<file path="config.mk">
export PLATFORM = asap7
export DESIGN_NAME = sqrt_fpu_frontend
export DESIGN_NICKNAME = d
export VERILOG_FILES = /design/src/rtl/sqrt_fpu_frontend.sv
export SDC_FILE = /design/constraint.sdc
export NUM_CORES = 1
export LEC_CHECK = 0
export BUFFER_PORTS_ARGS = -buffer_cell BUFx2_ASAP7_75t_R
export CAP_MARGIN = 20
export CORE_UTILIZATION = 32
export CORNER = BC
export CTS_CLUSTER_SIZE = 25
export DETAILED_ROUTE_END_ITERATION = 12
export SLEW_MARGIN = 10
export SYNTH_ARGS = -nofsm -noshare
export SYNTH_HDL_FRONTEND = slang
export SYNTH_SLANG_ARGS = --single-unit
</file>
<file path="constraint.sdc">
# times in ps, capacitances in fF
create_clock -name clk -period 270 [get_ports clk]
set_input_delay 13.5 -clock clk [delete_from_list [all_inputs] [get_ports clk]]
set_output_delay 13.5 -clock clk [all_outputs]
set_load 1 [all_outputs]
</file>
<file path="src/rtl/sqrt_fpu_frontend.sv">
// Front end for the lampFPU square-root core. It unpacks and classifies the operand and
// issues it to the core, then normalizes, rounds (RNE) and packs the core's result.
module sqrt_fpu_frontend (
  input  logic        clk,
  input  logic        rst,
  input  logic        doOp_i,
  input  logic [15:0] op_i,
  input  logic        invSqrt_i,
  output logic        doSqrt_o,
  output logic [7:0]  s_o,
  output logic        is_exp_odd_o,
  output logic        invSqrt_o,
  output logic        special_case_o,
  input  logic        sqrt_valid_i,
  input  logic [15:0] sqrt_res_i,
  output logic        busy_o,
  output logic        valid_o,
  output logic [15:0] res_o,
  output logic [2:0]  flags_o,
  output logic [1:0]  dbg_state
);
  localparam int LAMP_FLOAT_DW   = 16;
  localparam int LAMP_FLOAT_E_DW = 8;
  localparam int LAMP_FLOAT_F_DW = 7;

  typedef enum logic [1:0] {IDLE, ISSUE, WAIT, ROUND} state_t;
  state_t state, state_nxt;

  // Handshake: a request is taken on any cycle where doOp_i=1 and the FSM is in IDLE
  // or in ROUND (the valid_o cycle). The core answers once per doSqrt_o pulse with a
  // one-cycle sqrt_valid_i, which is only honoured in WAIT.
  logic accept;
  assign accept = doOp_i && (state == IDLE || state == ROUND);

  logic                       op_sign;
  logic [LAMP_FLOAT_E_DW-1:0] op_exp;
  logic [LAMP_FLOAT_F_DW-1:0] op_frac;
  logic op_zero, op_inf, op_nan, op_neg, op_special;
  assign op_sign    = op_i[LAMP_FLOAT_DW-1];
  assign op_exp     = op_i[LAMP_FLOAT_DW-2:LAMP_FLOAT_F_DW];
  assign op_frac    = op_i[LAMP_FLOAT_F_DW-1:0];
  assign op_zero    = (op_exp == '0);
  assign op_inf     = (op_exp == '1) && (op_frac == '0);
  assign op_nan     = (op_exp == '1) && (op_frac != '0);
  assign op_neg     = op_sign && !op_zero && !op_nan;
  assign op_special = op_zero || op_inf || op_nan || op_neg;

  // Subnormals land in op_zero, so they flush to a signed zero here.
  logic [15:0] spec_res_nxt;
  logic [2:0]  spec_flags_nxt;
  always_comb begin
    spec_res_nxt   = 16'h0000;
    spec_flags_nxt = 3'b000;
    if (op_nan) begin
      spec_res_nxt = 16'h7FC0;
    end else if (op_neg) begin
      spec_res_nxt   = 16'h7FC0;
      spec_flags_nxt = 3'b100;
    end else if (op_zero) begin
      if (invSqrt_i) begin
        spec_res_nxt   = {op_sign, 8'hFF, 7'h00};
        spec_flags_nxt = 3'b010;
      end else begin
        spec_res_nxt = {op_sign, 15'h0000};
      end
    end else if (op_inf) begin
      spec_res_nxt = invSqrt_i ? 16'h0000 : 16'h7F80;
    end
  end

  // k = floor(e/2); the result exponent is 127 +/- k before normalization.
  logic signed [8:0] unb_exp, half_exp;
  logic [7:0]        exp_base_nxt;
  assign unb_exp      = $signed({1'b0, op_exp}) - 9'sd127;
  assign half_exp     = unb_exp >>> 1;
  assign exp_base_nxt = invSqrt_i ? 8'(9'sd127 - half_exp) : 8'(9'sd127 + half_exp);

  logic [7:0]  exp_base;
  logic [15:0] spec_res;
  logic [2:0]  spec_flags;
  always_ff @(posedge clk or posedge rst) begin
    if (rst) begin
      s_o            <= '0;
      is_exp_odd_o   <= 1'b0;
      invSqrt_o      <= 1'b0;
      special_case_o <= 1'b0;
      exp_base       <= '0;
      spec_res       <= '0;
      spec_flags     <= '0;
    end else if (accept) begin
      s_o            <= op_special ? 8'h00 : {1'b1, op_frac};
      is_exp_odd_o   <= op_special ? 1'b0 : unb_exp[0];
      invSqrt_o      <= invSqrt_i;
      special_case_o <= op_special;
      exp_base       <= exp_base_nxt;
      spec_res       <= spec_res_nxt;
      spec_flags     <= spec_flags_nxt;
    end
  end

  // Normalize [0.5,2) to [1,2), then round to nearest even on the 7-bit fraction.
  logic [15:0] norm;
  logic [7:0]  exp_n, exp_r, frac_r;
  logic [6:0]  frac;
  logic        guard, sticky, round_up;
  assign norm     = sqrt_res_i[15] ? sqrt_res_i : {sqrt_res_i[14:0], 1'b0};
  assign exp_n    = sqrt_res_i[15] ? exp_base : exp_base - 8'd1;
  assign frac     = norm[14:8];
  assign guard    = norm[7];
  assign sticky   = |norm[6:0];
  assign round_up = guard && (sticky || frac[0]);
  assign frac_r   = {1'b0, frac} + {7'd0, round_up};
  assign exp_r    = exp_n + {7'd0, frac_r[7]};

  always_ff @(posedge clk or posedge rst) begin
    if (rst) begin
      res_o   <= '0;
      flags_o <= '0;
    end else if (state == WAIT && sqrt_valid_i) begin
      res_o   <= special_case_o ? spec_res : {1'b0, exp_r, frac_r[6:0]};
      flags_o <= special_case_o ? spec_flags : {2'b00, guard | sticky};
    end
  end

  always_ff @(posedge clk or posedge rst) begin
    if (rst) state <= IDLE;
    else     state <= state_nxt;
  end

  always_comb begin
    state_nxt = state;
    case (state)
      IDLE:    if (accept) state_nxt = ISSUE;
      ISSUE:   state_nxt = WAIT;
      WAIT:    if (sqrt_valid_i) state_nxt = ROUND;
      ROUND:   state_nxt = accept ? ISSUE : IDLE;
      default: state_nxt = IDLE;
    endcase
  end

  always_comb begin
    doSqrt_o  = (state == ISSUE);
    busy_o    = (state != IDLE);
    valid_o   = (state == ROUND);
    dbg_state = state;
  end
endmodule

</file>
# [Word-level counts from Yosys, hierarchy flattened]
# Index checks and enable logic that the tools add are counted.
[word_totals] wordCells=65 out_inout_bits=35 register_bits=59 inputBits=37
[op_classes] n_mux=21 n_reduce_logical=21 bitwise=1 n_eq_ne=6 add_sub_neg=6
[ops] op="$mux W16" count=4
[ops] op="$mux W15" count=4
[ops] op="$mux W8" count=3
[ops] op="$mux W3" count=3
[ops] op="$sub A8 B7 Y9 const B" count=1
[ops] op="$add A7 B1 Y8" count=1
[ops] op="$add A8 B1 Y8" count=1
[ops] op="$add A8 B8 Y8 const A" count=1
[ops] op="$eq A8 B8 Y1 const B" count=1
[ops] op="$logic_not A8 Y1" count=1
[ops] op="$mux W2" count=4
[ops] op="$pmux W2 S4" count=1
[ops] op="$sub A8 B1 Y8 const B" count=1
[ops] op="$sub A8 B8 Y8 const A" count=1
[ops] op="$logic_and A1 B1 Y1" count=7
[ops] op="$logic_not A7 Y1" count=1
[ops] op="$reduce_bool A7 Y1" count=1
[ops] op="$reduce_or A7 Y1" count=1
[ops] op="$logic_or A1 B1 Y1" count=5
[ops] op="$eq A2 B2 Y1 const B" count=2
[ops] op="$ne A2 B2 Y1 const B" count=2
[ops] op="$eq A2 B1 Y1 const B" count=1
[ops] op="$logic_not A1 Y1" count=2
[ops] op="$logic_not A2 Y1" count=1
[ops] op="other kinds (4)" count=5

# [Longest topological paths before layout]
# Gate-level depths: netlist (run 1).
[depth] ltp_word=7 depth_mapped=7 mapped_depth_nobuf=6

# [Least setup slack after synthesis (run 1)]
# Ideal clock, no wire load.
[synth_path] kind="reg-to-reg" from="register exp_base[1]" to="register res_o[14]" setup_time_ps=14.7 n_path_buf=0 required_ps=255.3 path_stages_with_launch=7 path_slack_ps=66.8 t_arrival_ps=188.6 period_less_slack_ps=203.2 cell_sequence="DFFASRHQNx1 > AND2x2 > AND5x1 > AO21x1 > AND5x2 > AND4x1 > OR3x1"
[synth_via] elab_chain_cells=4
[synth_lines] element="from (decl)" line_no="78" text="logic [7:0] exp_base;"
[synth_lines] element="from (signal assigned)" line_no="95" text="exp_base <= exp_base_nxt;"
[synth_lines] element="$sub A8 B1 Y8" line_no="107" text="assign exp_n = sqrt_res_i[15] ? exp_base : exp_base - 8'd1;"
[synth_lines] element="$mux W8 *" line_no="107"
[synth_lines] element="$add A8 B1 Y8 *" line_no="113" text="assign exp_r = exp_n + {7'd0, frac_r[7]};"
[synth_lines] element="$mux W16 *" line_no="120" text="res_o <= special_case_o ? spec_res : {1'b0, exp_r, frac_r[6:0]};"
[synth_lines] element="to (signal assigned)" line_no="120"
[synth_lines] element="to (decl)" line_no="18" text="output logic [15:0] res_o,"
# Mark *: on every way between the ends. The rest lies on a longest branch, timed or not.
# A chain may end at the register's enable or synchronous reset.

# [Final worst setup path (run 1)]
[layout_path] from="register state[1] (netlist: dbg_state[1])" to="register invSqrt_o"
[layout_via] elab_chain_cells=3 elab_cells_between_ends=4 classes_between="1 x eq/ne; 3 x reduce/logical"
[layout_lines] element="from (decl)" line_no="27" text="state_t state, state_nxt;"
[layout_lines] element="from (signal assigned)" line_no="127" text="else state <= state_nxt;"
[layout_lines] element="$eq A2 B2 Y1 / $logic_not A2 Y1 (equally long branches)" line_no="33" text="assign accept = doOp_i && (state == IDLE || state == ROUND);"
[layout_lines] element="$logic_or A1 B1 Y1 *" line_no="33"
[layout_lines] element="$logic_and A1 B1 Y1 *" line_no="33"
[layout_lines] element="to (signal assigned)" line_no="93" text="invSqrt_o <= invSqrt_i;"
[layout_lines] element="to (decl)" line_no="12" text="output logic invSqrt_o,"
# Marks and branches as above.

==> results of run 1 <==
## worst paths after layout
| check | endpoint | cells after the start | slack (ps) |
|---|---|---|---|
| setup / recovery | invSqrt_o | 5 | 54 |
| hold / removal | flags_o[2] | 3 | -0.7 |
| setup reg to reg | invSqrt_o | 5 | 54 |
| hold reg to reg | res_o[15] | 1 | 38 |
| max in group asynchronous | exp_base[1] | 3 | 249 |
| min in group clk | exp_base[2] | 3 | 3 |
## cell usage in the layout, fill, tap and decap left out, types with 4 or more instances in the layout
| master | Yosys | layout |
|---|---|---|
| BUFx2 | 10 | 92 |
| DFFASRHQNx1 | 45 | 45 |
| TIEHIx1 | 1 | 45 |
| INVx1 | 43 | 43 |
| AO21x1 | 31 | 31 |
| AND2x2 | 20 | 20 |
| XNOR2x2 | 20 | 20 |
| AND3x1 | 15 | 15 |
| NAND2x1 | 12 | 12 |
| OA21x2 | 12 | 12 |
| OR3x1 | 10 | 10 |
| OAI21x1 | 8 | 8 |
| NOR2x1 | 8 | 8 |
| AO22x2 | 8 | 8 |
| AND4x1 | 6 | 6 |
| AOI21x1 | 5 | 5 |
| BUFx4 | 0 | 5 |
| OR4x1 | 4 | 4 |
| OA211x2 | 4 | 4 |
| AND5x1 | 4 | 4 |
## area by class of cell
class,instances,area (um2)
fillers,655,75.8
multi-input cells,198,22.1
inverters,44,1.94
repair buffers,95,6.97
well taps,84,2.45
clock inverters,2,0.160
flip-flops and latches,45,17.1
clock buffers,6,0.685
tie cells,45,1.97
## routing by layer
| layer | global-route usage | part of all wire | up-vias |
|---|---|---|---|
| M7 | 0 | 0 | - |
| M6 | 0 | 0 | 0 |
| M5 | 0.0277 | 0.069 | 0 |
| M4 | 0.0155 | 0.062 | 63 |
| M3 | 0.108 | 0.45 | 139 |
| M2 | 0.130 | 0.41 | 1678 |
| M1 | - | - | 1248 |
## registers in the layout, summed over array words and instances, names as in the netlist
| signal | flops |
|---|---|
| flags_o | 3 |
| exp_base | 8 |
| spec_flags | 2 |
| s_o | 8 |
| invSqrt_o | 1 |
| res_o | 16 |
| is_exp_odd_o | 1 |
| special_case_o | 1 |
| dbg_state | 2 |
| spec_res | 3 |
## cell families after synthesis
| group | Yosys count | synth area share |
|---|---|---|
| AO/OA/AOI/OAI | 81 | 0.219 |
| XOR/XNOR | 24 | 0.0919 |
| adder cells (fa/ha/maj) | 1 | 0.00312 |
| buffers and inverters | 55 | 0.0669 |
| flip-flops | 45 | 0.406 |
| other | 1 | 0.00104 |
| AND/OR/NAND/NOR | 92 | 0.212 |
## what timing repair did
action | 4_1_cts | 5_1_grt
hold buffers | 21 | 0
resized for setup | 0 | 0
setup buffers | 0 | 0
endpoints found under the hold margin | 13 | 0
## metrics by stage
stage	total power [mW]	hold slack (ps)
after global routing	1.38	0.104
after CTS	1.34	1.39
final	1.33	-0.706
after detailed placement	1.18	28.1
after global placement	1.17	28.1
after floorplan	1.02	15.3
## power breakdown
group	total [mW]	switching [mW]	internal, mW
Sequential	0.489	0.0943	0.394
Clock	0.151	0.0858	0.0655
Combinational	0.687	0.318	0.369
Total	1.33	0.498	0.828
## tightest hold or removal path, delay by kind of cell
| family | cells | cell delay (ps) |
|---|---|---|
| buffers and inverters | 3 | 55 |
==> results.json, run 1 <==
{
  "outcome": "finished, violations left",
  "failed_checks": "negative hold slack",
  "drv_slew": 0,
  "finalCriticalPeriod_ps": 216,
  "ios": 72,
  "ys.flop_type": "DFFASRHQNx1",
  "die-area_um2": 181,
  "yosysSeqAreaShare": 0.406,
  "htreeDepth": 2,
  "finalCritPeriodShare": 0.799,
  "die_h_um": 13.5,
  "syn_area_um2": 42.1,
  "skew_ps": 2.66,
  "antenna_left": 0,
  "area_growth_pct": 26.9,
  "dp_slack_ps": 57.0,
  "drt_wl_total_um": 858,
  "drive_above_1_share": 0.423,
  "max_cap_violations": 0,
  "synth_top_area_cell": "DFFASRHQNx1",
  "r2r-start": "dbg_state[1]",
  "antenna_cells": 0,
  "worstPathCellList": "XNOR2x2 -> NAND2x1 -> BUFx3 -> OA21x2 -> BUFx2",
  "placed_area_um2": 51.0,
  "grt_pass1_vias": 2905,
  "insertion_delay_ps": 43,
  "yosysMostFrequentCell": "DFFASRHQNx1",
  "root_buffer": "BUFx4",
  "post-place-cells": 490,
  "crit_path_start": "dbg_state[1]",
  "end_kind": "flop",
  "crit_slowest_cell": "DFFASRHQNx1",
  "finalSetupViolations": 0,
  "clkTransAtPathRegs_ps": 19,
  "syn-instance-count": 299,
  "rsz0062_at_grt": "no",
  "avgSynthCellArea_um2": 0.141,
  "dp_hpwl_um": 668,
  "routedLengthm2_um": 355,
  "async_flop_share": 1.00,
  "wl_m3_um": 390,
  "cp_num_buf_inv": 2,
  "crit_fanout": 14,
  "startpoint_type": "flop",
  "grt_start_max_net_pins": 46,
  "cts_buffers": 5,
  "final_cells": 519,
  "fmax_mhz": 4640,
  "tns_ps": 0,
  "final_core_util": 0.413,
  "synth_common_cells": "45 x DFFASRHQNx1, 43 x INVx1, 31 x AO21x1",
  "slowest_delay_ps": 59,
  "critical_path_class": "flop to flop",
  "ys_ff_latch": 45,
  "grtUsageTotal": 0.0571,
  "overflow": 0,
  "fin_area_um2": 53.4,
  "whs_ps": -0.706,
  "yosys_warnings": 1,
  "synth_cell_types": 40,
  "gp_congestion": 0.521,
  "initial_core_util": 0.326,
  "rows": 42,
  "grt_pass1_wl_um": 1340,
  "arrival_ps": 248,
  "io_buffers": 71,
  "cp.required_ps": 302,
  "wl_per_cell_um": 1.65,
  "fp.dieW_um": 13.5,
  "first_iter_violations": 26,
  "hold_violations": 1,
  "dr.pass1.iters": 4,
  "nets": 471,
  "tightest_slew_ps": 101,
  "clk_path_buf_depth": 2,
  "synth_top_area_share": 0.406,
  "dr_wl_m4_um": 53,
  "synth_area_leaders": "DFFASRHQNx1 41%, XNOR2x2 7.6%, AO21x1 6.4%, INVx1 4.5%, AND2x2 4.2%",
  "core_um2": 129,
  "crit_family": "flip-flops",
  "slew_headroom": 0.683,
  "drc": 0,
  "powerDensity_mw_per_mm2": 24800,
  "cts_tree": "done",
  "ir_drop_mv": 6.01,
  "p_leak_nw": 27.1,
  "clkSinkCount": 45,
  "setup_ws_ps": 54.3,
  "hp-class": "primary input to asynchronous set/reset pin",
  "via_per_inst": 6.03,
  "vias": 3128
}
Note: power is estimated with default switching activity, not from simulation.
==> run 2: changes to the inputs <==
Clock period 270 ps to 191 ps, I/O delays scaled along.
==> run 2 against run 1 <==
Against the previous run:
- first-iteration DRC count is 140% higher
- die area stayed put
- utilization grew 2.2 points
- count of clock-buffer cells in the layout increased by 1
- setup slack lost 56 ps
- routed wire length up 1.4%
- critical path type unchanged
- largest cell class unchanged
- the run ends with negative setup slack unresolved
- highest routed layer unchanged
- global-route usage increased by 0.33 points
==> results.json, run 2 (same netlist as run 1, synthesis figures left out) <==
{
  "grt_start_max_net_pins": 46,
  "grt_pass1_vias": 3173,
  "startpoint_type": "flop",
  "reg_top3": "res_o (16), exp_base (8), s_o (8)",
  "critical_path_class": "flop to flop",
  "via_per_inst": 6.04,
  "cp.required_ps": 222,
  "drv_slew": 0,
  "hold_violations": 0,
  "setup_ws_ps": -2.03,
  "failed_checks": "negative setup slack",
  "end_kind": "flop",
  "switching_power_uw": 734,
  "wl_per_cell_um": 1.59,
  "antenna_cells": 0,
  "power.share.clock": 0.098,
  "area_growth_pct": 33.7,
  "io_buffers": 71,
  "outcome": "finished, violations left",
  "nets": 498,
  "ios": 72,
  "finalCritPeriodShare": 1.01,
  "cts_tree": "done",
  "die_h_um": 13.5,
  "p_leak_nw": 29.5,
  "p_comb_frac": 0.567,
  "dr.pass1.iters": 3,
  "vias": 3296,
  "powerDensity_mw_per_mm2": 35400,
  "grtUsageTotal": 0.0605,
  "rows": 42,
  "skew_ps": 2.61,
  "p_sw_frac": 0.369,
  "grt_pass1_wl_um": 1440,
  "cts_buffers": 5,
  "clkTransAtPathRegs_ps": 20,
  "max_cap_violations": 0,
  "first_iter_violations": 63,
  "die-area_um2": 181,
  "arrival_ps": 224,
  "insertion_delay_ps": 43,
  "drt_wl_total_um": 870,
  "mostFrequentLayoutCell": "BUFx2",
  "slew_headroom": 0.675,
  "drc": 0,
  "hp-class": "primary input to flop",
  "fmax_mhz": 5180,
  "power_mw": 1.99,
  "rsz0062_at_grt": "yes",
  "htreeDepth": 2,
  "drive_above_1_share": 0.465,
  "largest-register": "res_o",
  "root_buffer": "BUFx4",
  "finalSetupViolations": 1,
  "gp_congestion": 0.501,
  "clkSinkCount": 45,
  "seqPwrFrac": 0.335,
  "initial_core_util": 0.326,
  "largest_register_ffs": 16,
  "ir_drop_mv": 8.46,
  "core_um2": 129,
  "whs_ps": 1.52,
  "overflow": 0,
  "crit_fanout": 5,
  "dp_hpwl_um": 687,
  "clk_path_buf_depth": 2,
  "p_int_mw": 1.26,
  "fill_cells": 646,
  "post_cts.repair.setup_buffers": 0,
  "fp.dieW_um": 13.5,
  "final_cell_mix": "99 x BUFx2, 45 x DFFASRHQNx1, 45 x TIEHIx1, 42 x INVx1, 31 x AO21x1",
  "antenna_left": 0,
  "finalCriticalPeriod_ps": 193,
  "tightest_slew_ps": 104
}
-- run 2: stage by stage --
stage	utilization	setup TNS (ps)	worst slack, ps	area (um2)	cells
floorplan	-	-4.39	-4.39	44.0	343
global placement	0.411	0	0.794	53.2	512
detailed placement	0.411	-1.55	-1.43	53.2	512
CTS	0.433	-5.41	-2.74	56.0	546
global route	0.435	-10.1	-6.40	56.2	546
finish	0.435	-2.03	-2.03	56.2	546
-- run 2: worst max-delay path, cell delays in order, from the launching register on --
cell and delay (ps):
DFFASRHQNx1 52, AND2x4 23, AND2x2 15, XNOR2x2 24, AND5x2 31, AND4x1 23
OR3x1 12
-- run 2: final timing paths --
path / from / endpoint / slack [ps] / depth (start not counted)
setup / recovery: exp_base[0] / res_o[14] / -2 / 6
hold / removal: op_i[7] / is_exp_odd_o / 2 / 4
setup reg to reg: exp_base[0] / res_o[14] / -2 / 6
hold reg to reg: flags_o[1] / flags_o[1] / 38 / 1
max in group asynchronous: rst / exp_base[0] / 159 / 4
min in group asynchronous: rst / flags_o[2] / 9 / 4
-- run 2: routing by layer --
layer  vias to the layer above  track usage  routed length [um]
M7                           -            0                   0
M6                           0            0                   0
M5                           0       0.0240                  47
M4                          51       0.0159                  51
M3                         150        0.117                 412
M2                        1793        0.140                 359
M1                        1302            -                   -
-- run 2: final cells by class --
type	instances	area [um2]	area share
sequential	45	17.1	0.303
clock buffer	7	0.656	0.0117
inverter	44	1.95	0.0348
timing repair buffer	122	9.43	0.168
tie	45	1.97	0.0350
multi-input combinational	198	22.6	0.402
tap	84	2.45	0.0436
clock inverter	1	0.0875	0.00156
-- run 2: power groups by stage --
stage               registers, mW  clock network (mW)  logic (mW)
floorplan                   0.671                   0       0.773
global placement            0.673                   0        1.10
detailed placement          0.676                   0        1.11
CTS                         0.669               0.198        1.13
global route                0.678               0.208        1.19
finish                      0.667               0.195        1.13
-- run 2: repair_timing --
item	4_1_cts	5_1_grt
gates resized for setup	1	3
hold buffers	26	0
pin swaps	1	7
hold endpoints to repair	40	0
endpoints found under the setup margin	3	6
==> run 3: changes to the inputs <==
Settings changed: CORE_ASPECT_RATIO set to 0.6, PLACE_DENSITY_LB_ADDON set to 0.12.
==> run 3 against run 2 <==
Against the previous run:
- combinational power about the same
- count of clock-buffer cells in the layout fell by 1
- power up 0.85%
- register-to-register slack barely moved
- highest routed layer unchanged
- largest power group unchanged
- global-route usage increased by 0.43 points
- critical path depth did not move
- first-iteration DRC count increased by 100%
- clock skew is 0.17 ps lower
- hold slack better by 0.34 ps
- sequential cell count unchanged
- utilization rose by 0.60 points
- the run still ends with negative setup slack unresolved
- sequential power hardly changed
==> results.json, run 3 (same netlist as run 1, synthesis figures left out) <==
{
  "area_growth_pct": 33.6,
  "r2r-start": "exp_base[0]",
  "cts_buffers": 5,
  "skew_ps": 2.45,
  "largest-register": "res_o",
  "grt_pass1_wl_um": 1540,
  "clk_path_buf_depth": 2,
  "htreeDepth": 2,
  "die-area_um2": 183,
  "crit_path_start": "exp_base[0]",
  "hp-start": "op_i[1]",
  "rows": 32,
  "antenna_left": 0,
  "vias": 3362,
  "finalSetupViolations": 3,
  "grt_start_max_net_pins": 46,
  "r2r_end": "res_o[11]",
  "drive_above_1_share": 0.471,
  "powerDensity_mw_per_mm2": 35700,
  "io_buffers": 71,
  "nets": 509,
  "finalCritPeriodShare": 1.02,
  "gp_congestion": 0.541,
  "reg_top3": "res_o (16), exp_base (8), s_o (8)",
  "drv_slew": 0,
  "max_cap_violations": 0,
  "holdPathEnd": "s_o[1]",
  "final_cell_mix": "106 x BUFx2, 45 x DFFASRHQNx1, 45 x TIEHIx1, 43 x INVx1, 31 x AO21x1",
  "largest_register_ffs": 16,
  "critical_path_class": "flop to flop",
  "placed_area_um2": 52.7,
  "root_buffer": "BUFx4",
  "ir_drop_mv": 9.08,
  "startpoint_type": "flop",
  "final_cells": 537,
  "arrival_ps": 225,
  "core_um2": 127,
  "crit_fanout": 4,
  "grtUsageTotal": 0.0647,
  "drc": 0,
  "wl_per_cell_um": 1.80,
  "initial_core_util": 0.330,
  "clkTransAtPathRegs_ps": 20,
  "ios": 72,
  "hold_depth": 4,
  "cts_tree": "done",
  "rrSetupSlack_ps": -3,
  "outcome": "finished, violations left",
  "p_leak_nw": 29.8,
  "setup_ws_ps": -2.95,
  "die_h_um": 10.9,
  "tightest_slew_ps": 110,
  "post-place-cells": 495,
  "dp_hpwl_um": 739,
  "slew_headroom": 0.655,
  "reg2reg_depth": 6,
  "fp.dieW_um": 16.8,
  "cp.required_ps": 222,
  "antenna_cells": 0,
  "clkSinkCount": 45,
  "fmax_mhz": 5160,
  "first_iter_violations": 129,
  "hold_violations": 0,
  "insertion_delay_ps": 43,
  "fin_area_um2": 56.2,
  "dr.pass1.iters": 4,
  "finalCriticalPeriod_ps": 194,
  "drt_wl_total_um": 967,
  "grt_pass1_vias": 3083,
  "end_kind": "flop",
  "failed_checks": "negative setup slack",
  "fill_cells": 652,
  "rsz0062_at_grt": "yes",
  "overflow": 0,
  "mostFrequentLayoutCell": "BUFx2",
  "hp-class": "primary input to flop",
  "via_per_inst": 6.26
}
[run 3: cell type report]
type	instances	area, um2	share of cell area
clock inverters	2	0.175	0.00311
repair buffers	133	10.2	0.182
inverters	44	1.94	0.0345
multi-input cells	198	22.4	0.398
well taps	64	1.87	0.0332
flip-flops and latches	45	17.1	0.304
clock buffers	6	0.583	0.0104
tie cells	45	1.97	0.0350
[run 3: stage by stage]
step / util / power [mW] / setup WS (ps) / hold slack, ps / setup TNS [ps]
after floorplan: - / 1.44 / -4.39 / 11.3 / -4.39
after global placement: 0.414 / 1.78 / 0.316 / 24.2 / 0
after detailed placement: 0.414 / 1.78 / -1.26 / 24.3 / -1.26
after CTS: 0.441 / 2.02 / -2.72 / 0.187 / -4.79
after global routing: 0.441 / 2.08 / -9.60 / 0.481 / -24.0
final: 0.441 / 2.01 / -2.95 / 1.86 / -4.93
[run 3: timing repair]
| item | in CTS | in global routing |
|---|---|---|
| hold endpoints to repair | 40 | 0 |
| setup buffers | 1 | 0 |
| hold buffers | 34 | 0 |
| endpoints found under the setup margin | 3 | 5 |
| pin swaps | 10 | 2 |
| cloned | 0 | 0 |
| gates resized for setup | 2 | 0 |
[run 3: worst max-delay path, stage by stage (launching register included)]
cell	delay, ps
DFFASRHQNx1	50
INVx1	19
OR3x1	16
AND5x1	34
AND4x1	25
XNOR2x2	26
AOI221x1	11
[run 3: per-layer routing]
layer / track usage / wire, um / part of all wire
M7: 0 / 0 / 0
M6: 0 / 0 / 0
M5: 0.0262 / 52 / 0.054
M4: 0.0174 / 60 / 0.062
M3: 0.0963 / 372 / 0.38
M2: 0.182 / 481 / 0.50
[run 3: worst max-delay path by stage]
stage	end	slack, ps
6_report	res_o[11]	-3
5_1_grt	res_o[11]	-10
4_1_cts	res_o[11]	-3
3_5_place_dp	res_o[14]	-1
3_3_place_gp	res_o[14]	0.3
2_1_floorplan	res_o[14]	-4
[run 3: report_power, final]
| group | switching, mW | internal, mW | total [mW] | leakage, nW |
|---|---|---|---|---|
| sequential | 0.107 | 0.557 | 0.664 | 5.11 |
| combinational | 0.518 | 0.620 | 1.14 | 24.1 |
| clock | 0.129 | 0.0771 | 0.206 | 0.554 |
| total | 0.753 | 1.25 | 2.01 | 29.8 |
